This design was run with a modified .lib file in place of the original IHP SG13G2 PDK's. Gate delays, capacitances and power were changed (see the excerpt below), so these are not the results of the original IHP SG13G2. The PDK's .lef, .gds and wire RC files are unchanged.

`config.mk`:
```
export PLATFORM = ihp-sg13g2
export DESIGN_NAME = mux_arbiter_flat
export DESIGN_NICKNAME = d
export VERILOG_FILES = /design/src/rtl/mux_arbiter_if.sv /design/src/rtl/mux_arbiter.sv /design/src/flat_wrapper.sv
export SDC_FILE = /design/constraint.sdc
export NUM_CORES = 1
export LEC_CHECK = 0
export BUFFER_PORTS_ARGS = -buffer_cell sg13g2_buf_4
export CAP_MARGIN = 25
export CELL_PAD_IN_SITES_DETAIL_PLACEMENT = 1
export CELL_PAD_IN_SITES_GLOBAL_PLACEMENT = 1
export CORE_MARGIN = 25
export CORE_UTILIZATION = 30
export DETAILED_ROUTE_END_ITERATION = 12
export GPL_ROUTABILITY_DRIVEN = 0
export LIB_FILES = /design/modified/sg13g2_stdcell_typ_1p20V_25C.lib
export PLACE_DENSITY = 0.79
export SYNTH_ARGS = -nofsm -noshare
export SYNTH_HDL_FRONTEND = slang
export SYNTH_SLANG_ARGS = --single-unit
```
`constraint.sdc`:
```
create_clock -name clk -period 0.8 [get_ports clk]
set_input_delay 0.04 -clock clk [delete_from_list [all_inputs] [get_ports clk]]
set_output_delay 0.04 -clock clk [all_outputs]
set_load 0.05 [all_outputs]
```
`src/rtl/mux_arbiter_if.sv`:
```
// Bus between the four requesters, the consumer and the round-robin mux arbiter.
// The arbiter uses the slave modport; the requester/consumer side uses master.
interface mux_arbiter_if;
  logic [3:0] req;
  logic [3:0] w0;
  logic [3:0] w1;
  logic [3:0] w2;
  logic [3:0] w3;
  logic       y_ready;
  logic [1:0] sel;
  logic [3:0] gnt;
  logic [3:0] y;
  logic       y_valid;
  logic       busy;

  modport master (
    output req, w0, w1, w2, w3, y_ready,
    input  sel, gnt, y, y_valid, busy
  );

  modport slave (
    input  req, w0, w1, w2, w3, y_ready,
    output sel, gnt, y, y_valid, busy
  );
endinterface

```
`src/rtl/mux_arbiter.sv`:
```
// Round-robin arbiter for a 4-input word mux: grants one requester at a time,
// forwards its word over valid/ready, and releases after BURST beats or a request drop.
module mux_arbiter #(
  parameter int BURST = 4
) (
  input  logic          clk,
  input  logic          rst,
  mux_arbiter_if.slave  bus
);
  localparam int DATA_W = 4;

  typedef enum logic {IDLE, GRANT} state_t;

  state_t      state, state_nxt;
  logic [1:0]  ptr, ptr_nxt;
  logic [1:0]  sel, sel_nxt;
  logic [3:0]  cnt, cnt_nxt;
  logic [3:0]  gnt, gnt_nxt;
  logic [1:0]  pick;
  logic        busy;
  logic        xfer;
  logic        last;
  logic [DATA_W-1:0] y;

  // Scan from the farthest offset down so the requester closest to ptr wins.
  always_comb begin
    pick = ptr;
    for (int i = 3; i >= 0; i--) begin
      if (bus.req[2'(ptr + 2'(i))]) pick = 2'(ptr + 2'(i));
    end
  end

  assign busy = (state == GRANT);
  assign xfer = bus.y_valid & bus.y_ready;
  assign last = (cnt == 4'(BURST - 1));

  always_comb begin
    state_nxt = state;
    ptr_nxt   = ptr;
    sel_nxt   = sel;
    cnt_nxt   = cnt;
    gnt_nxt   = gnt;
    case (state)
      IDLE: begin
        if (|bus.req) begin
          state_nxt = GRANT;
          sel_nxt   = pick;
          gnt_nxt   = 4'b0001 << pick;
          cnt_nxt   = 4'd0;
        end
      end
      GRANT: begin
        // Drop and burst end share one release path, so ptr advances once.
        if (!bus.req[sel] || (xfer && last)) begin
          state_nxt = IDLE;
          ptr_nxt   = sel + 2'd1;
          gnt_nxt   = 4'd0;
          cnt_nxt   = 4'd0;
        end else if (xfer) begin
          cnt_nxt = cnt + 4'd1;
        end
      end
      default: state_nxt = IDLE;
    endcase
  end

  always_ff @(posedge clk or posedge rst) begin
    if (rst) begin
      state <= IDLE;
      ptr   <= 2'd0;
      sel   <= 2'd0;
      cnt   <= 4'd0;
      gnt   <= 4'd0;
    end else begin
      state <= state_nxt;
      ptr   <= ptr_nxt;
      sel   <= sel_nxt;
      cnt   <= cnt_nxt;
      gnt   <= gnt_nxt;
    end
  end

  always_comb begin
    case (sel)
      2'd0:    y = bus.w0;
      2'd1:    y = bus.w1;
      2'd2:    y = bus.w2;
      default: y = bus.w3;
    endcase
  end

  assign bus.sel     = sel;
  assign bus.gnt     = gnt;
  assign bus.busy    = busy;
  assign bus.y_valid = busy & bus.req[sel];
  assign bus.y       = y;
endmodule

```
`src/flat_wrapper.sv`:
```
// flat-port wrapper written by rule: the top's interface ports become plain ports
module mux_arbiter_flat 
#(
  parameter int BURST = 4
)
  (clk, rst, bus_req, bus_w0, bus_w1, bus_w2, bus_w3, bus_y_ready, bus_sel, bus_gnt, bus_y, bus_y_valid, bus_busy);
  mux_arbiter_if bus_i ();
  input  logic clk;
  input  logic rst;
  input wire logic [$bits(bus_i.req)-1:0] bus_req;
  input wire logic [$bits(bus_i.w0)-1:0] bus_w0;
  input wire logic [$bits(bus_i.w1)-1:0] bus_w1;
  input wire logic [$bits(bus_i.w2)-1:0] bus_w2;
  input wire logic [$bits(bus_i.w3)-1:0] bus_w3;
  input wire logic [$bits(bus_i.y_ready)-1:0] bus_y_ready;
  output wire logic [$bits(bus_i.sel)-1:0] bus_sel;
  output wire logic [$bits(bus_i.gnt)-1:0] bus_gnt;
  output wire logic [$bits(bus_i.y)-1:0] bus_y;
  output wire logic [$bits(bus_i.y_valid)-1:0] bus_y_valid;
  output wire logic [$bits(bus_i.busy)-1:0] bus_busy;
  assign bus_i.req = bus_req;
  assign bus_i.w0 = bus_w0;
  assign bus_i.w1 = bus_w1;
  assign bus_i.w2 = bus_w2;
  assign bus_i.w3 = bus_w3;
  assign bus_i.y_ready = bus_y_ready;
  assign bus_sel = bus_i.sel;
  assign bus_gnt = bus_i.gnt;
  assign bus_y = bus_i.y;
  assign bus_y_valid = bus_i.y_valid;
  assign bus_busy = bus_i.busy;
  mux_arbiter #(.BURST(BURST)) u_core (.clk(clk), .rst(rst), .bus(bus_i));
endmodule
```
`ihp-sg13g2_excerpts/config.mk`:
```
# Excerpt of ihp-sg13g2/config.mk
# A value set with ?= is a default, which the design's own settings replace.
export DONT_USE_CELLS += \
sg13g2_lgcp_1 \
sg13g2_sighold \
sg13g2_slgcp_1 \
sg13g2_dfrbp_2
export CORE_MARGIN ?= 17.5
export PLACE_DENSITY ?= 0.65
export MIN_ROUTING_LAYER    ?= Metal2
export MAX_ROUTING_LAYER    ?= Metal5
```
`ihp-sg13g2_excerpts/tech.lef`:
```
# Excerpt of ihp-sg13g2/lef/sg13g2_tech.lef
LAYER Metal2
  TYPE ROUTING ;
  DIRECTION VERTICAL ;
  PITCH 0.48 ;
  WIDTH 0.20 ;
END Metal2
LAYER Metal3
  TYPE ROUTING ;
  DIRECTION HORIZONTAL ;
  PITCH 0.42 ;
  WIDTH 0.20 ;
END Metal3
LAYER Metal4
  TYPE ROUTING ;
  DIRECTION VERTICAL ;
  PITCH 0.48 ;
  WIDTH 0.20 ;
END Metal4
LAYER Metal5
  TYPE ROUTING ;
  DIRECTION HORIZONTAL ;
  PITCH 0.42 ;
  WIDTH 0.20 ;
END Metal5
# Excerpt of ihp-sg13g2/lef/sg13g2_stdcell.lef
SITE CoreSite
  CLASS CORE ;
  SIZE 0.48 BY 3.78 ;
END CoreSite
```
`ihp-sg13g2_excerpts/setRC.tcl`:
```
# Excerpt of ihp-sg13g2/setRC.tcl
# kohm/um and pF/um, for estimates until the routed wires are extracted.
set_layer_rc -layer Metal2 -resistance 2.53519E-03 -capacitance 1.69121E-04
set_layer_rc -layer Metal3 -resistance 1.54329E-03 -capacitance 1.82832E-04
set_layer_rc -layer Metal4 -resistance 6.31424E-04 -capacitance 1.66454E-04
set_layer_rc -layer Metal5 -resistance 6.84051E-04 -capacitance 8.57431E-05
set_wire_rc -signal -resistance 2.07259E-03 -capacitance 1.73072E-04
set_wire_rc -clock -resistance 2.48603E-03 -capacitance 1.44812E-04
```
`ihp-sg13g2_excerpts/modified/cells.lib`:
```
/* Modified .lib (not the original IHP SG13G2 values) */
/* Excerpt of the modified library that the flow read. It holds, for a selection of cell families,
   the type with the most total area after synthesis of the first run. It also covers part of the
   worst setup path after synthesis of the first run. Delay tables are given for some arcs of that
   path, cut to the rows and columns near its slews and loads. Of an arc's conditions, only those
   that set its delay on the path are kept. Further tables are examples, with their first few index
   points only. Other cells, attributes and tables are omitted. */
/* /design/modified/sg13g2_stdcell_typ_1p20V_25C.lib (modified) */
library (sg13g2_stdcell_typ_1p20V_25C) {
  delay_model : table_lookup;
  capacitive_load_unit (1,pf);
  leakage_power_unit : "1pW";
  time_unit : "1ns";
  voltage_unit : "1V";
  input_threshold_pct_fall : 50;
  input_threshold_pct_rise : 50;
  nom_voltage : 1.2;
  output_threshold_pct_fall : 50;
  output_threshold_pct_rise : 50;
  slew_lower_threshold_pct_fall : 20;
  slew_lower_threshold_pct_rise : 20;
  slew_upper_threshold_pct_fall : 80;
  slew_upper_threshold_pct_rise : 80;
  power_lut_template (POWER_7x7ds1) {
    variable_1 : input_transition_time;
    variable_2 : total_output_net_capacitance;
  }
  lu_table_template (TIMING_DELAY_7x7ds1) {
    variable_1 : input_net_transition;
    variable_2 : total_output_net_capacitance;
  }
  power_lut_template (passive_POWER_7x1ds1) {
    variable_1 : input_transition_time;
  }
  cell (sg13g2_a21oi_1) {
    area : 9.072;
    cell_leakage_power : 92.7264;
    pin (Y) {
      direction : "output";
      function : "!((A1*A2)+B1)";
      timing () {
        related_pin : "A2";
        timing_sense : negative_unate;
        timing_type : combinational;
        cell_rise (TIMING_DELAY_7x7ds1) {
          index_1 ("0.0966, 0.174, 0.3294");
          index_2 ("0.001, 0.0234");
          values ( \
            "0.0457185, 0.1208", \
            "0.0550748, 0.136112", \
            "0.067298, 0.163106" \
          );
        }
      }
    }
    pin (A1) {
      direction : "input";
      capacitance : 0.00256183;
    }
    pin (A2) {
      direction : "input";
      capacitance : 0.00259207;
    }
    pin (B1) {
      direction : "input";
      capacitance : 0.00244655;
    }
  }
  cell (sg13g2_and2_1) {
    area : 9.072;
    cell_leakage_power : 129.353;
    pin (X) {
      direction : "output";
      function : "(A*B)";
      timing () {
        related_pin : "A";
        timing_sense : positive_unate;
        timing_type : combinational;
        cell_rise (TIMING_DELAY_7x7ds1) {
          index_1 ("0.0186, 0.0966");
          index_2 ("0.001, 0.0234");
          values ( \
            "0.0477342, 0.097259", \
            "0.0709108, 0.121136" \
          );
        }
      }
    }
    pin (A) {
      direction : "input";
      capacitance : 0.00289852;
    }
    pin (B) {
      direction : "input";
      capacitance : 0.00289118;
    }
  }
  cell (sg13g2_buf_16) {
    area : 45.36;
    cell_leakage_power : 1302.27;
    pin (X) {
      direction : "output";
      function : "A";
      timing () {
        related_pin : "A";
        timing_sense : positive_unate;
        timing_type : combinational;
        cell_rise (TIMING_DELAY_7x7ds1) {
          index_1 ("0.174, 0.3294");
          index_2 ("0.001, 0.3744");
          values ( \
            "0.120387, 0.199112", \
            "0.156603, 0.23967" \
          );
        }
      }
    }
    pin (A) {
      direction : "input";
      capacitance : 0.0199484;
    }
  }
  cell (sg13g2_dfrbpq_1) {
    area : 48.9888;
    cell_leakage_power : 423.728;
    pin (Q) {
      direction : "output";
      function : "IQ";
      timing () {
        related_pin : "CLK";
        timing_sense : non_unate;
        timing_type : rising_edge;
        cell_rise (TIMING_DELAY_7x7ds1) {
          index_1 ("0.0186, 0.0966");
          index_2 ("0.0648, 0.108, 0.18");
          values ( \
            "0.245822, 0.333087, 0.478487", \
            "0.273492, 0.360815, 0.506307" \
          );
        }
      }
    }
    pin (CLK) {
      direction : "input";
      capacitance : 0.00240962;
      internal_power () {
        rise_power (passive_POWER_7x1ds1) {
          index_1 ("0.0186, 0.0966");
          values ( \
            "0.0082851, 0.00799537" \
          );
        }
      }
    }
    pin (D) {
      direction : "input";
      capacitance : 0.00123507;
    }
    pin (RESET_B) {
      direction : "input";
      capacitance : 0.00442539;
    }
    ff (IQ,IQN) {
      clear : "RESET_B'";
      clocked_on : "CLK";
      next_state : "D";
    }
  }
  cell (sg13g2_inv_1) {
    area : 5.4432;
    cell_leakage_power : 53.5527;
    pin (Y) {
      direction : "output";
      function : "!(A)";
      timing () {
        related_pin : "A";
        timing_sense : negative_unate;
        timing_type : combinational;
        cell_fall (TIMING_DELAY_7x7ds1) {
          index_1 ("0.0186, 0.0966, 0.174");
          index_2 ("0.039, 0.0648");
          values ( \
            "0.110872, 0.170067", \
            "0.161701, 0.222206", \
            "0.204019, 0.270252" \
          );
        }
      }
    }
    pin (A) {
      direction : "input";
      capacitance : 0.0029248;
    }
  }
  cell (sg13g2_mux4_1) {
    area : 38.1024;
    cell_leakage_power : 371.98;
    pin (X) {
      direction : "output";
      function : "(A0*(!S0*!S1))+(A1*(S0*!S1))+(A2*(!S0*S1))+(A3*(S0*S1))";
      timing () {
        related_pin : "S0";
        timing_sense : negative_unate;
        timing_type : combinational;
        when : "(A2 * !A3 * S1)";
        cell_fall (TIMING_DELAY_7x7ds1) {
          index_1 ("0.0186, 0.0966");
          index_2 ("0.001, 0.0234");
          values ( \
            "0.169506, 0.239928", \
            "0.203952, 0.274251" \
          );
        }
      }
      internal_power () {
        related_pin : "S1";
        rise_power (POWER_7x7ds1) {
          index_1 ("0.0186, 0.0966, 0.174");
          index_2 ("0.001, 0.0234, 0.039");
          values ( \
            "0.00542862, 0.00564704, 0.0056804", \
            "0.00564281, 0.00590736, 0.00592473", \
            "0.00584133, 0.00604142, 0.00609398" \
          );
        }
      }
    }
    pin (A0) {
      direction : "input";
      capacitance : 0.0028937;
    }
    pin (A1) {
      direction : "input";
      capacitance : 0.00287013;
    }
    pin (A2) {
      direction : "input";
      capacitance : 0.00289229;
    }
    pin (A3) {
      direction : "input";
      capacitance : 0.00295652;
    }
    pin (S0) {
      direction : "input";
      capacitance : 0.00857873;
    }
    pin (S1) {
      direction : "input";
      capacitance : 0.00521877;
    }
  }
  cell (sg13g2_nand2_1) {
    area : 7.2576;
    pin (Y) {
      direction : "output";
      function : "!(A*B)";
      timing () {
        related_pin : "B";
        timing_sense : negative_unate;
        timing_type : combinational;
        cell_rise (TIMING_DELAY_7x7ds1) {
          index_1 ("0.0186, 0.0966");
          index_2 ("0.001, 0.0234, 0.039");
          values ( \
            "0.0148283, 0.0505327, 0.0747802", \
            "0.0292525, 0.0747449, 0.0996873" \
          );
        }
      }
    }
    pin (A) {
      direction : "input";
      capacitance : 0.00274163;
    }
    pin (B) {
      direction : "input";
      capacitance : 0.00282921;
    }
  }
  cell (sg13g2_nand2b_1) {
    area : 9.072;
    cell_leakage_power : 122.187;
    pin (Y) {
      direction : "output";
      function : "!(!A_N*B)";
    }
    pin (A_N) {
      direction : "input";
      capacitance : 0.00213007;
    }
    pin (B) {
      direction : "input";
      capacitance : 0.0028741;
    }
  }
  cell (sg13g2_nor2b_1) {
    area : 9.072;
    cell_leakage_power : 211.018;
    pin (Y) {
      direction : "output";
      function : "!(A+!B_N)";
      timing () {
        related_pin : "A";
        timing_sense : negative_unate;
        timing_type : combinational;
        cell_fall (TIMING_DELAY_7x7ds1) {
          index_1 ("0.0186, 0.0966");
          index_2 ("0.001, 0.0234, 0.039");
          values ( \
            "0.0120257, 0.0405419, 0.0595161", \
            "0.0236936, 0.0658834, 0.0865057" \
          );
        }
      }
    }
    pin (A) {
      direction : "input";
      capacitance : 0.00353741;
    }
    pin (B_N) {
      direction : "input";
      capacitance : 0.00274178;
    }
  }
  cell (sg13g2_o21ai_1) {
    area : 9.072;
    cell_leakage_power : 108.91;
    pin (Y) {
      direction : "output";
      function : "!((A1+A2)*B1)";
      timing () {
        related_pin : "A1";
        timing_sense : negative_unate;
        timing_type : combinational;
        cell_rise (TIMING_DELAY_7x7ds1) {
          index_1 ("0.0186, 0.0966, 0.174");
          index_2 ("0.001, 0.0234, 0.039");
          values ( \
            "0.0447838, 0.14983, 0.221759", \
            "0.0638834, 0.171541, 0.24366", \
            "0.0763023, 0.190123, 0.262505" \
          );
        }
      }
      internal_power () {
        related_pin : "B1";
        rise_power (POWER_7x7ds1) {
          index_1 ("0.0186, 0.0966, 0.174");
          index_2 ("0.001, 0.0234");
          values ( \
            "0.00127734, 0.0016647", \
            "0.00116167, 0.00148667", \
            "0.0012735, 0.00137757" \
          );
        }
      }
    }
    pin (A1) {
      direction : "input";
      capacitance : 0.0030344;
    }
    pin (A2) {
      direction : "input";
      capacitance : 0.00300654;
    }
    pin (B1) {
      direction : "input";
      capacitance : 0.00288867;
    }
  }
  cell (sg13g2_or2_1) {
    area : 9.072;
    cell_leakage_power : 103.406;
    pin (X) {
      direction : "output";
      function : "(A+B)";
      timing () {
        related_pin : "A";
        timing_sense : positive_unate;
        timing_type : combinational;
        cell_rise (TIMING_DELAY_7x7ds1) {
          index_1 ("0.0186, 0.0966, 0.174");
          index_2 ("0.001, 0.0234, 0.039");
          values ( \
            "0.0569304, 0.123564, 0.167432", \
            "0.0944657, 0.161628, 0.205549", \
            "0.118672, 0.186713, 0.230592" \
          );
        }
      }
    }
    pin (A) {
      direction : "input";
      capacitance : 0.00254281;
    }
    pin (B) {
      direction : "input";
      capacitance : 0.00236603;
    }
  }
  cell (sg13g2_xnor2_1) {
    area : 14.5152;
    cell_leakage_power : 311.627;
    pin (Y) {
      direction : "output";
      function : "!(A^B)";
      timing () {
        related_pin : "A";
        timing_sense : non_unate;
        timing_type : combinational;
        cell_rise (TIMING_DELAY_7x7ds1) {
          index_1 ("0.0186, 0.0966");
          index_2 ("0.001, 0.0234");
          values ( \
            "0.0446048, 0.15286", \
            "0.067189, 0.179238" \
          );
        }
      }
    }
    pin (A) {
      direction : "input";
      capacitance : 0.0062964;
    }
    pin (B) {
      direction : "input";
      capacitance : 0.00569891;
    }
  }
}
```
Results with the modified .lib:
; ---- Yosys cells after proc, flatten, opt, wreduce, memory -nomap -nowiden
; Cells that the tools add are included.
[word_totals]
regBits = 13
n_memories = 0
ramBits = 0
mem_bits_ro = 0
elab_cells = 59
in_bits = 23
output_inout_bits = 12
latch_bits = 0
[op_classes]
magnitude_cmp = 5
n_reduce_logical = 9
add_sub_neg = 5
n_eq_ne = 6
n_mul = 0
bitwise = 3
div_mod_pow = 0
n_mux = 25
shifts = 1
[op_table]
columns = op, count
row1 = $mux W4, 5
row2 = $pmux W4 S2, 2
row3 = $lt A2 B3 Y1 const B, 5
row4 = $pmux W4 S3, 1
row5 = $bmux W1 S2, 5
row6 = $mux W2, 4
row7 = $reduce_and A2 Y1, 4
row8 = $mux W1, 7
row9 = $add A2 B1 Y2 const B, 2
row10 = $add A2 B2 Y2 const B, 2
row11 = $add A4 B1 Y4 const B, 1
row12 = $eq A4 B2 Y1 const B, 1
row13 = $reduce_or A4 Y1, 1
row14 = $shl A1 B2 Y4 const A, 1
row15 = $ne A3 B3 Y1 const B, 1
row16 = $and A1 B1 Y1, 2
row17 = $eq A2 B1 Y1 const B, 1
row18 = $eq A2 B2 Y1 const B, 1
row19 = $logic_not A2 Y1, 1
row20 = $ne A2 B1 Y1 const B, 1
row21 = $ne A2 B2 Y1 const B, 1
row22 = $pmux W1 S2, 1
row23 = $logic_and A1 B1 Y1, 1
row24 = $logic_not A1 Y1, 1
row25 = other kinds (2), 2

; ---- Longest topological paths before layout
; Gate-level depths: netlist of the first run.
[logic_depth]
depth_word = 10
mapped_depth = 6
mapped_depth_nobuf = 5

; ---- Worst setup path before layout of the first run
; No wires, ideal clock.
[synth_timing]
path_kind = reg2reg
startpoint = reg u_core.sel[0] (netlist: u_core.bus.sel[0])
endpoint = reg u_core.cnt[0]
setup_slack_ns = -0.152
setup_ns = 0.083
path_buffers = 1
synth_period_minus_slack_ns = 0.952
t_required_ns = 0.717
arrival_ns = 0.869
stages_incl_launch_ff = 7
path_cell_list = dfrbpq_1 buf_16 mux4_1 nand2_1 inv_1 a21oi_1 nor2b_1
[synth_between]
elab_chain_cells = 8
word_cells_on_any_way = 11
classes_between = 1 x eq/ne / 4 x mux / 2 x bitwise / 4 x reduce/logical
[synth_rtl]
columns = item, line_no
row1 = from (decl), mux_arbiter.sv:16  ; logic [1:0] sel, sel_nxt;
row2 = from (signal assigned), mux_arbiter.sv:77  ; sel <= sel_nxt;
row3 = $bmux W1 S2 (*), mux_arbiter.sv:95  ; assign bus.y_valid = busy & bus.req[sel];
row4 = $mux W1 (not written as such) (*), mux_arbiter.sv:95
row5 = $and A1 B1 Y1 (*), mux_arbiter.sv:95
row6 = named net bus_y_valid, flat_wrapper.sv:19  ; output wire logic [$bits(bus_i.y_valid)-1:0] bus_y_valid;
row7 = $and A1 B1 Y1 (*), mux_arbiter.sv:34  ; assign xfer = bus.y_valid & bus.y_ready;
row8 = $logic_and A1 B1 Y1, mux_arbiter.sv:54  ; if (!bus.req[sel] || (xfer && last)) begin
row9 = $logic_or A1 B1 Y1, mux_arbiter.sv:54
row10 = $mux W4 or $ne A3 B3 Y1 (tied branches), n/a
row11 = $pmux W4 S2 or $reduce_and A2 Y1 (tied branches), n/a
row12 = to (signal assigned), mux_arbiter.sv:78  ; cnt <= cnt_nxt;
row13 = to (decl), mux_arbiter.sv:17  ; logic [3:0] cnt, cnt_nxt;
; The timed path passes the listed nets; every way through them passes the cells marked *. The select of a mux whose other input is x is not followed.
; A chain may end at the register's enable or synchronous reset.

; ---- Worst setup path after layout of the first run
[layout_timing]
startpoint = reg u_core.sel[1] (netlist: u_core.bus.sel[1])
endpoint = reg u_core.cnt[3]
[layout_between]
elab_chain_cells = 8
word_cells_on_any_way = 11
classes_between = 1 x eq/ne / 4 x mux / 2 x bitwise / 4 x reduce/logical
[layout_rtl]
columns = item, line_no
row1 = $bmux W1 S2 (*), "mux_arbiter.sv:54, mux_arbiter.sv:95"
row2 = $mux W1 (not written as such) (*), "mux_arbiter.sv:54, mux_arbiter.sv:95"
row3 = $and A1 B1 Y1, mux_arbiter.sv:95
row4 = $and A1 B1 Y1, mux_arbiter.sv:34
row5 = $logic_and A1 B1 Y1, mux_arbiter.sv:54
row6 = $logic_or A1 B1 Y1, mux_arbiter.sv:54
row7 = $mux W4 or $ne A3 B3 Y1 (tied branches), n/a
row8 = $pmux W4 S2 or $reduce_and A2 Y1 (tied branches), n/a
; Every way passes the cells marked *; elsewhere a longest branch is shown, timed or not. The select of a mux whose other input is x is not followed.

; ---- Use of the excerpt's cells after synthesis of the first run
[synth_cells_by_type]
columns = cell_type, count, area_um2
row1 = dfrbpq_1, 13, 636.9
row2 = mux4_1, 5, 190.5
row3 = o21ai_1, 10, 90.7
row4 = a21oi_1, 6, 54.4
row5 = nand2b_1, 6, 54.4
row6 = nand2_1, 7, 50.8
row7 = buf_16, 1, 45.4
row8 = nor2b_1, 5, 45.4
row9 = inv_1, 6, 32.7
row10 = xnor2_1, 2, 29.0
row11 = and2_1, 3, 27.2
row12 = or2_1, 2, 18.1
row13 = other types (13), 19, 221.4
row14 = total, 85, 1496.9

; ---- Worst setup path after synthesis of the first run, arc by arc
; No wires, ideal clock.
[synth_launch]
path_kind = reg2reg
launch_clock_arrival_ns = 0.0000
[synth_arcs]
columns = cell_type, arc, edges, input_slew_ns, load_pF, arc_delay_ns
row1 = dfrbpq_1, CLK -> Q, rise -> rise, 0.0000, 0.0703, 0.2503
row2 = buf_16, A -> X, rise -> rise, 0.2124, 0.0432, 0.1384
row3 = mux4_1, S0 -> X, rise -> fall, 0.0344, 0.0089, 0.2013
row4 = nand2_1, B -> Y, fall -> rise, 0.0492, 0.0118, 0.0395
row5 = inv_1, A -> Y, rise -> fall, 0.0453, 0.0526, 0.1596
row6 = a21oi_1, A2 -> Y, fall -> rise, 0.1710, 0.0036, 0.0642
row7 = nor2b_1, A -> Y, rise -> fall, 0.0396, 0.0012, 0.0155
[synth_capture]
arrival_ns = 0.8687
t_required_ns = 0.7166
setup_slack_ns = -0.1522

Results with the modified .lib:
==> key figures, run 1 <==
Run status
  • Run status: finished clean

Critical path
  • Critical path startpoint category: register
  • Critical Setup Path Class: reg -> reg
  • Data arrival, critical path: ~0.89 ns
  • Critical-path maximum fanout: 8
  • Crit end category: register
  • Worst EP required: about 0.9 ns

Floorplan
  • Die Y: ~120 um
  • Tap cell count: 0
  • Chip width: approximately 120 um
  • Core area: 0.00477 mm^2
  • I/O pin cnt: 35
  • Rows: 18
  • Total die area: about 0.015 mm^2
  • Initial Utilization: 31.4%

CTS
  • Clk root buf: buf_4
  • Worst-Skew Late Latency: roughly 0.18 ns
  • H-tree depth: 1
  • CTS Sinks: 13
  • Total CTS buffers: 3
  • CTS tree: done
  • Clk slew on worst S/H paths: around 0.050 ns
  • CTS Buffer Depth: 2

Logic synthesis
  • Top post-synthesis cells by area: dfrbpq_1 43%, mux4_1 13%, o21ai_1 6.1%, a21oi_1 3.6%, nand2b_1 3.6%
  • Seq/Total Area, Yosys: a little over two fifths
  • Post-Syn Nets: around 110
  • Mapped Avg Cell Area: about 18 um^2
  • Synth area leader: dfrbpq_1
  • Netlist Area Pre-Place: 0.00150 mm^2
  • Count of different cell masters after synthesis: 25
  • Post-synth top area share: 42.5%
  • Mapped Cells: between 80 and 90
  • FF+latch count, synth: 13
  • YS warnings: 1

Global routing
  • First-pass GRT wire length: a little under 6000 um
  • Initial antenna violation count: 0
  • Overflow after GRT: 0
  • Pin count of the biggest net entering global routing: 9
  • Vias in the first global route: about 830
  • Overall Global Routing Usage: ~3.8%

STA
  • Setup_tns: 0 ns
  • Slew headroom: between 90% and 100%
  • Achievable Freq: between 1000 and 1500 MHz
  • Pins Over Slew Limit: 0
  • WHS: just over 0.003 ns
  • Final min period: roughly 0.79 ns
  • Max-fanout violation count: 0
  • Final worst setup slack: 0.00881 ns
  • Hold Vio Cnt, Final: 0
  • Setup repair after global routing missed its margin: true
  • Least-Margin Pin Slew: about 0.16 ns
  • Setup Viol. Count Final: 0
  • Tcrit/Tclk final: a little over nine tenths
  • Clock Skews: just over 0.004 ns

Routing
  • Drt via density: about 5.8
  • DRT iter0 DRCs: 51
  • Routed wl Metal3: between 1000 and 1500 um
  • Wire length on Metal2: roughly 2400 um
  • Residual DRC: 0
  • WL/cell: 29.8 um
  • Vias: approximately 730
  • Post-detailed-routing wire length: 3760 um
  • Routed Antenna Nets: 0
  • Metal4 WL: 53 um
  • First-pass iteration count of the detailed router: 4

Final layout
  • Fin area: ~0.002 mm^2
  • Final core area utilization: 43.1%
  • Layout Nets: 150
  • Share of layout cells above drive strength 1: between 30% and 40%
  • Most frequent cells in the layout: 38 x buf_4, 11 x dfrbpq_1, 10 x o21ai_1
  • P&R area growth vs syn: 37.2%
  • # diodes: 0
  • Commonest non-fill, non-tap cell in the layout: buf_4

Power and ir drop
  • Pwr Density: 1360 mW/mm^2
  • Lkg Pwr: roughly 160 nW
  • Worst vdd ir: around 8.3 mV

Job
  • Max-cap violations: 0

Min path
  • Hold/Removal Path Class: in -> reg

Place
  • Post-place setup slack: about 0.088 ns
  • I/O Buffers: 34
  • Half-perimeter wire length after detailed placement: roughly 3200 um
  • Placed Area: between 0.0015 and 0.002 mm^2
==> worst max-delay path, cell delays in order (launching register included) <==
cell and delay, ns:
dfrbpq_2 0.21, mux4_1 0.16, buf_1 0.09, nand3b_1 0.04, nand4_1 0.07, xnor2_1 0.08, and2_1 0.07
==> cell usage after synthesis, drive strengths merged <==
cell,number
nand3b,2
nand2b,6
a21o,2
and4,1
or2,2
inv,6
nor2b,5
o21ai,10
a21oi,6
nand4,1
mux2,1
nor3,2
dfrbpq,13
xor2,1
nand2,7
a221oi,1
nor2,4
and2,3
nand3,2
mux4,5
buf,2
nor4,1
xnor2,2
==> sequential cells by signal, indices dropped and copies added (netlist names) <==
register         count
u_core.bus.busy      1
u_core.cnt           4
u_core.ptr           2
u_core.bus.gnt       4
u_core.bus.sel       2
==> where the power goes <==
| part | switching (mW) | total [mW] | internal, mW |
|---|---|---|---|
| Sequential | 0.192 | 1.10 | 0.905 |
| Clock | 0.130 | 0.211 | 0.0806 |
| Combinational | 0.940 | 1.49 | 0.554 |
==> per-layer routing <==
layer	part of all wire, %	vias up	GRT usage (%)
Metal1	-	399	-
Metal2	63	327	10.8
Metal3	35	6	5.00
Metal4	1.4	0	0
Metal5	0	-	0
==> cell families (layout without fill, tap and decap cells) <==
| group | Yosys count | count (layout) | share of synthesized area, % |
|---|---|---|---|
| and+or+nand+nor | 36 | 36 | 22.1 |
| xor gates and xnor gates | 3 | 3 | 2.91 |
| AOI/OAI and AO/OA | 19 | 19 | 12.4 |
| buffers and inverters | 8 | 49 | 6.18 |
| muxes | 6 | 6 | 13.9 |
| DFF | 13 | 13 | 42.5 |
==> path summary, 6_finish.rpt <==
path                       slack [ns]           endpoint  depth (start not counted)         startpoint
min reg2reg                      0.20  u_core.bus.gnt[3]                          2  u_core.bus.gnt[3]
min                             0.003      u_core.cnt[0]                          3        bus_y_ready
max in group asynchronous        0.48      u_core.ptr[0]                          3                rst
max                             0.009      u_core.cnt[3]                          6  u_core.bus.sel[1]
max reg2reg                     0.009      u_core.cnt[3]                          6  u_core.bus.sel[1]
min in group asynchronous        0.15      u_core.cnt[0]                          2                rst
==> cell type report <==
class / instances / area [um^2]
sequential: 13 / 640
inverter: 6 / 38.1
timing repair buffer: 39 / 553
multi-input combinational: 64 / 771
clock buffer: 4 / 50.8
fill: 336 / 2710
==> metrics by stage <==
stage | instances | total power [mW]
finish | 126 | 2.80
global route | 126 | 3.00
CTS | 125 | 2.79
detailed placement | 119 | 2.56
global placement | 119 | 2.52
floorplan | 85 | 2.19
==> repair_timing <==
action                     in CTS  in global routing
setup endpoints to repair       5                  9
setup buffers                   2                  1
resized for setup               1                  4
hold buffers                    0                  0
Note: power is estimated with default switching activity, not from simulation.
==> run 2, diff against run 1 <==
CELL_PAD_IN_SITES_DETAIL_PLACEMENT = default   (was 1)
CELL_PAD_IN_SITES_GLOBAL_PLACEMENT = default   (was 1)
PLACE_DENSITY = 0.66   (was 0.79)
Results with the modified .lib:
==> run 2 against run 1 <==
Compared with the run above: non-clock buffer count unchanged; clock power decreased by 3%; worst hold slack improved by 0.0013 ns; global-route usage decreased by 0.34 points; flip-flop and latch count unchanged; via count increased by 0.82%; critical path type is now reg -> out; largest cell class unchanged.
==> key figures, run 2 (synthesis results as in run 1) <==
Final layout
  • Final Instance Count excl. Fillers: 126 (unchanged)
  • Biggest regs: u_core.bus.gnt (4), u_core.cnt (4)
  • Share of layout cells above drive strength 1: 37.3% (+2.4 points)
  • Fillers: 302 (-10%)
  • Most frequent cells in the layout: 37 x buf_4, 11 x dfrbpq_1, 10 x o21ai_1
  • Fin area: 0.00206 mm^2 (+0.53%)
  • # diodes: 0 (unchanged)
  • Commonest non-fill, non-tap cell in the layout: buf_4
  • Layout Nets: 150 (unchanged)
  • P&R area growth vs syn: 37.9%

Floorplan
  • Tap cell count: 0 (unchanged)
  • Total die area: 0.0146 mm^2 (unchanged)
  • Chip width: 121 um (unchanged)
  • I/O pin cnt: 35 (unchanged)
  • Die Y: 121 um (unchanged)
  • Initial Utilization: 31.4% (unchanged)
  • Rows: 18 (unchanged)
  • Core area: 0.00477 mm^2 (unchanged)

Place
  • I/O Buffers: 34 (unchanged)
  • Placed Area: 0.00195 mm^2 (-0.28%)
  • Cell total after placement: 119 (unchanged)
  • Half-perimeter wire length after detailed placement: 2920 um (-10%)

Critical path
  • Data arrival, critical path: 0.75 ns (-0.14 ns)
  • Cell family with most CP delay: buffers and inverters
  • Crit end category: primary output
  • Worst R2R Setup Slack: 0.12 ns (+0.11 ns)
  • Worst EP required: 0.76 ns (-0.14 ns)
  • Critical Setup Path Class: reg -> out
  • R2R Path End: u_core.cnt[3]
  • Reg-to-reg startpoint: u_core.bus.sel[0]
  • Critical path startpoint category: register
  • R2R cell count: 5 (-1)
  • Critical-path maximum fanout: 4 (-4)
  • Cells along the critical path: buf_2 > mux4_1 > buf_4
  • CP max stage cell: mux4_1
  • Buf/Inv on CP: 2 (+1)
  • Crit path largest cell delay: 0.20 ns (about the same)

Routing
  • Metal4 WL: 17 um (-68%)
  • Post-detailed-routing wire length: 3520 um (-6.4%)
  • Routed Antenna Nets: 0 (unchanged)
  • Routed wl Metal3: 1230 um (-7.6%)
  • WL/cell: 27.9 um (-6.4%)
  • DRT iter0 DRCs: 47 (-7.8%)
  • Residual DRC: 0 (unchanged)
  • Drt via density: 5.86 (+0.82%)
  • Wire length on Metal2: 2270 um (-4.4%)
  • Vias: 738 (+0.82%)
  • First-pass iteration count of the detailed router: 4 (unchanged)

Global routing
  • Overall Global Routing Usage: 3.43% (-0.34 points)
  • Initial antenna violation count: 0 (unchanged)
  • Metal4 Usage GRT: 0% (unchanged)
  • Vias in the first global route: 765 (-7.7%)
  • Pin count of the biggest net entering global routing: 9 (unchanged)
  • GR Metal2 Demand/Resource: 9.79% (-0.99 points)
  • First-pass GRT wire length: 5390 um (-7.8%)
  • Metal3 Resource Use GR: 4.55% (-0.45 points)
  • Overflow after GRT: 0 (unchanged)
  • Busiest grt layer: Metal2

Run status
  • Run status: finished clean

CTS
  • Worst-Skew Late Latency: 0.17 ns (about the same)
  • CTS Buffer Depth: 2 (unchanged)
  • Post-CTS Hold Buffers: 0 (unchanged)
  • Clk root buf: buf_4
  • Clk slew on worst S/H paths: 0.05 ns (about the same)
  • H-tree depth: 1 (unchanged)
  • Total CTS buffers: 3 (unchanged)
  • CTS Sinks: 13 (unchanged)
  • CTS tree: done

STA
  • Achievable Freq: 1260 MHz (-0.20%)
  • Slew headroom: 93.8% (about the same)
  • Pins Over Slew Limit: 0 (unchanged)
  • Setup Viol. Count Final: 0 (unchanged)
  • Clock Skews: 0.00129 ns (-0.00286 ns)
  • Hold Vio Cnt, Final: 0 (unchanged)
  • Final min period: 0.793 ns (+0.00159 ns)
  • Setup_tns: 0 ns (unchanged)
  • Tcrit/Tclk final: 99.1% (+0.20 points)
  • Max-fanout violation count: 0 (unchanged)
  • Least-Margin Pin Slew: 0.156 ns (-0.00235 ns)
  • Setup repair after global routing missed its margin: true

Power and ir drop
  • Worst vdd ir: 6.19 mV (-25%)
  • Overall power: 2.81 mW (+0.43%)
  • Pwr Density: 1360 mW/mm^2 (about the same)
  • Lkg Pwr: 164 nW (+5.0%)

Job
  • Max-cap violations: 0 (unchanged)

Min path
  • Hold/Removal Path Class: in -> reg
  • Hold Startpoint: bus_y_ready
  • Hold path depth: 3 (unchanged)
  • Hold Path Sink: u_core.cnt[0]
==> run 2: changes by cell type in the layout (fill, tap and decap cells not counted) <==
cell	previous run	this run
buf_1	4	1
buf_2	0	3
buf_4	38	37
buf_8	1	2
inv_2	0	1
inv_4	1	0
==> run 2: cell type report <==
cell class              count  area (um^2)  share of cell area (%)
repair buffers             39          568                    27.5
inverters                   6         34.5                    1.67
flip-flops and latches     13          640                    31.0
clock buffers               4         50.8                    2.46
multi-input cells          64          771                    37.3
==> run 2: worst reg2reg max path: cells and delay by family, from the launching register on <==
family / cells / stage delay, ns
muxes: 1 / 0.22
xor gates and xnor gates: 1 / 0.08
and+or+nand+nor: 3 / 0.15
DFF: 1 / 0.15
==> run 2: how the worst max path moves through the flow <==
stage / startpoint / to / slack, ns / cells past startpoint
2_1_floorplan: u_core.bus.sel[0] / u_core.cnt[3] / -0.005 / 6
3_3_place_gp: u_core.bus.sel[1] / u_core.cnt[3] / 0.14 / 5
3_5_place_dp: u_core.bus.sel[1] / u_core.cnt[3] / 0.13 / 5
4_1_cts: u_core.bus.sel[1] / bus_y_valid / 0.007 / 4
5_1_grt: u_core.bus.sel[1] / bus_y[1] / -0.02 / 3
6_report: u_core.bus.sel[1] / bus_y[1] / 0.007 / 3
==> run 2: timing repair <==
action	4_1_cts	5_1_grt
endpoints found under the setup margin	4	3
cloned	0	0
pin swaps	0	0
setup buffers	0	3
resized for setup	1	3
endpoints found under the hold margin	0	0
==> run 2: metal layers <==
metal,up-vias,part of all wire [%]
Metal5,-,0
Metal3,6,35
Metal1,398,-
Metal2,334,64
Metal4,0,0.48
==> run 2: power breakdown <==
group / internal, mW / switching (mW) / total (mW)
sequential: 0.905 / 0.159 / 1.06
clock: 0.0805 / 0.123 / 0.204
combinational: 0.574 / 0.973 / 1.55
==> run 2: metrics by stage <==
| stage | utilization [%] | setup WS, ns | hold WS (ns) |
|---|---|---|---|
| floorplan | - | -0.00504 | 0.109 |
| global placement | 40.9 | 0.138 | 0.186 |
| detailed placement | 40.9 | 0.128 | 0.186 |
| CTS | 42.0 | 0.00653 | 0.000321 |
| global route | 43.3 | -0.0247 | 0.00651 |
| finish | 43.3 | 0.00721 | 0.00436 |
==> run 3, diff against run 2 <==
PLACE_DENSITY = 0.64   (was 0.66)
clock period = 0.9 ns   (was 0.8 ns; I/O delays follow)
Results with the modified .lib:
==> run 3 against run 2 <==
Compared with the run above: non-clock buffer count fell by 2; die area did not move; combinational power fell by 14%; total power fell by 14%; first-iteration DRC count fell by 32%.
==> key figures, run 3 (synthesis results as in run 1) <==
CTS
  • Total CTS buffers: 3 (unchanged)
  • H-tree depth: 1 (unchanged)
  • CTS Buffer Depth: 2 (unchanged)
  • CTS tree: done
  • Clk slew on worst S/H paths: 0.05 ns (about the same)
  • Postcts setup bufs: 0 (unchanged)
  • CTS Sinks: 13 (unchanged)
  • Post-CTS Hold Buffers: 0 (unchanged)
  • Worst-Skew Late Latency: 0.18 ns (about the same)
  • Clk root buf: buf_4

Min path
  • Hold Startpoint: bus_y_ready
  • Hold/Removal Path Class: in -> reg

Power and ir drop
  • Switching Share: 44.7% (+0.17 points)
  • Seq pwr share: 37.7% (about the same)
  • Pwr Density: 1210 mW/mm^2 (-12%)
  • Clock power frac: 7.7% (+0.5 points)
  • Comb pwr share: 54.6% (-0.3 points)
  • Lkg Pwr: 167 nW (+2.2%)
  • Int Power: 1.34 mW (-14%)
  • P_sw: 1.09 mW (-13%)
  • Worst vdd ir: 11.2 mV (+81%)

Place
  • I/O Buffers: 34 (unchanged)
  • Placed Area: 0.00196 mm^2 (+0.37%)
  • Half-perimeter wire length after detailed placement: 2930 um (+0.41%)

Final layout
  • Commonest non-fill, non-tap cell in the layout: buf_4
  • Biggest regs: u_core.bus.gnt (4), u_core.cnt (4)
  • Layout Nets: 148 (-1.3%)
  • # diodes: 0 (unchanged)
  • Most frequent cells in the layout: 38 x buf_4, 12 x dfrbpq_1, 10 x o21ai_1
  • Share of layout cells above drive strength 1: 34.7% (-2.6 points)
  • Fin area: 0.00202 mm^2 (-2.3%)
  • P&R area growth vs syn: 34.8%

Critical path
  • Crit path largest cell delay: 0.22 ns (+0.02 ns)
  • Critical path startpoint category: register
  • Crit end category: primary output
  • CP max stage cell: mux4_1
  • Reg-to-reg startpoint: u_core.bus.sel[0]
  • Critical-path maximum fanout: 7 (+3)
  • Critical Setup Path Class: reg -> out
  • Data arrival, critical path: 0.80 ns (+0.05 ns)
  • Critical path's most frequent cell: buf_4
  • Cell family with most CP delay: buffers and inverters
  • Worst EP required: 0.85 ns (+0.09 ns)
  • Buf/Inv on CP: 2 (unchanged)
  • Critical path origin: u_core.bus.sel[1]
  • Cells along the critical path: buf_4 > mux4_1 > buf_4

Routing
  • Drt via density: 5.61 (-4.2%)
  • Vias: 696 (-5.7%)
  • Metal4 WL: 7 um (-59%)
  • Routed wl Metal3: 1280 um (+3.5%)
  • Routed Antenna Nets: 0 (unchanged)
  • Post-detailed-routing wire length: 3390 um (-3.7%)
  • WL/cell: 27.3 um (-2.2%)
  • Wire length on Metal2: 2110 um (-7.2%)
  • First-pass iteration count of the detailed router: 3 (-1)
  • Residual DRC: 0 (unchanged)
  • DRT iter0 DRCs: 32 (-32%)

STA
  • Tcrit/Tclk final: between 90% and 100%
  • Clock Skews: 0.00238 ns (+0.00109 ns)
  • Setup repair after global routing missed its margin: false
  • Pins Over Slew Limit: 0 (unchanged)
  • Least-Margin Pin Slew: 0.158 ns (+0.00132 ns)
  • Max-fanout violation count: 0 (unchanged)
  • Final min period: approximately 0.85 ns
  • Achievable Freq: 1180 MHz
  • Slew headroom: 93.7% (about the same)
  • Setup_tns: 0 ns (unchanged)
  • Hold Vio Cnt, Final: 0 (unchanged)
  • Setup Viol. Count Final: 0 (unchanged)

Floorplan
  • Chip width: 121 um (unchanged)
  • Die Y: 121 um (unchanged)
  • Rows: 18 (unchanged)
  • Total die area: 0.0146 mm^2 (unchanged)
  • Core area: 0.00477 mm^2 (unchanged)
  • Tap cell count: 0 (unchanged)
  • I/O pin cnt: 35 (unchanged)
  • Initial Utilization: 31.4% (unchanged)

Global routing
  • Pin count of the biggest net entering global routing: 9 (unchanged)
  • Overflow after GRT: 0 (unchanged)
  • Vias in the first global route: 744 (-2.7%)
  • Overall Global Routing Usage: 3.43% (unchanged)
  • First-pass GRT wire length: 5250 um (-2.7%)
  • Initial antenna violation count: 0 (unchanged)

Run status
  • Run status: finished clean

Job
  • Max-cap violations: 0 (unchanged)
run 3: path summary, 6_finish.rpt:
| kind | end | slack [ns] | cells past startpoint |
|---|---|---|---|
| max in group asynchronous | u_core.bus.sel[0] | 0.55 | 3 |
| min in group asynchronous | u_core.cnt[2] | 0.15 | 2 |
| worst max register to register | u_core.cnt[3] | 0.21 | 5 |
| worst max-delay path | bus_y[0] | 0.05 | 3 |
| worst min-delay path | u_core.cnt[0] | 0.006 | 3 |
| worst min register to register | u_core.bus.gnt[1] | 0.19 | 2 |
run 3: worst min-delay path, stage by stage:
cell and delay [ns]:
buf_4 0.07, a21oi_1 0.04, nor2b_1 0.02
run 3: power groups by stage:
stage	combinational [mW]	clock [mW]	sequential [mW]
floorplan	0.826	0	1.10
global placement	1.31	0	0.920
detailed placement	1.34	0	0.925
CTS	1.35	0.196	0.918
global route	1.44	0.214	0.942
finish	1.33	0.187	0.918
run 3: timing repair:
item / in CTS / in global routing
pin swaps: 0 / 0
endpoints found under the hold margin: 0 / 0
setup endpoints to repair: 1 / 4
gates resized for setup: 1 / 1
run 3: stage by stage:
stage | utilization, % | total power, mW | hold WS [ns] | cells | setup WS (ns)
floorplan | - | 1.93 | 0.114 | 85 | 0.0333
global placement | 41.1 | 2.23 | 0.188 | 120 | 0.221
detailed placement | 41.1 | 2.27 | 0.189 | 120 | 0.194
CTS | 42.3 | 2.46 | 0.0000883 | 124 | 0.00243
global route | 42.3 | 2.60 | 0.00693 | 124 | 0.000470
finish | 42.3 | 2.43 | 0.00615 | 124 | 0.0534
run 3: area by class of cell:
| type | instances | area [um^2] |
|---|---|---|
| Inverter | 6 | 34.5 |
| Fill cell | 290 | 2750 |
| Clock buffer | 4 | 50.8 |
| Sequential cell | 13 | 639 |
| Multi-Input combinational cell | 64 | 767 |
| Timing Repair Buffer | 37 | 526 |
run 3: routing by layer:
layer	global-route usage (%)	up-vias	share of wire, %
Metal1	-	393	-
Metal3	4.85	2	38
Metal2	9.40	301	62
Metal4	0	0	0.21
Metal5	0	-	0
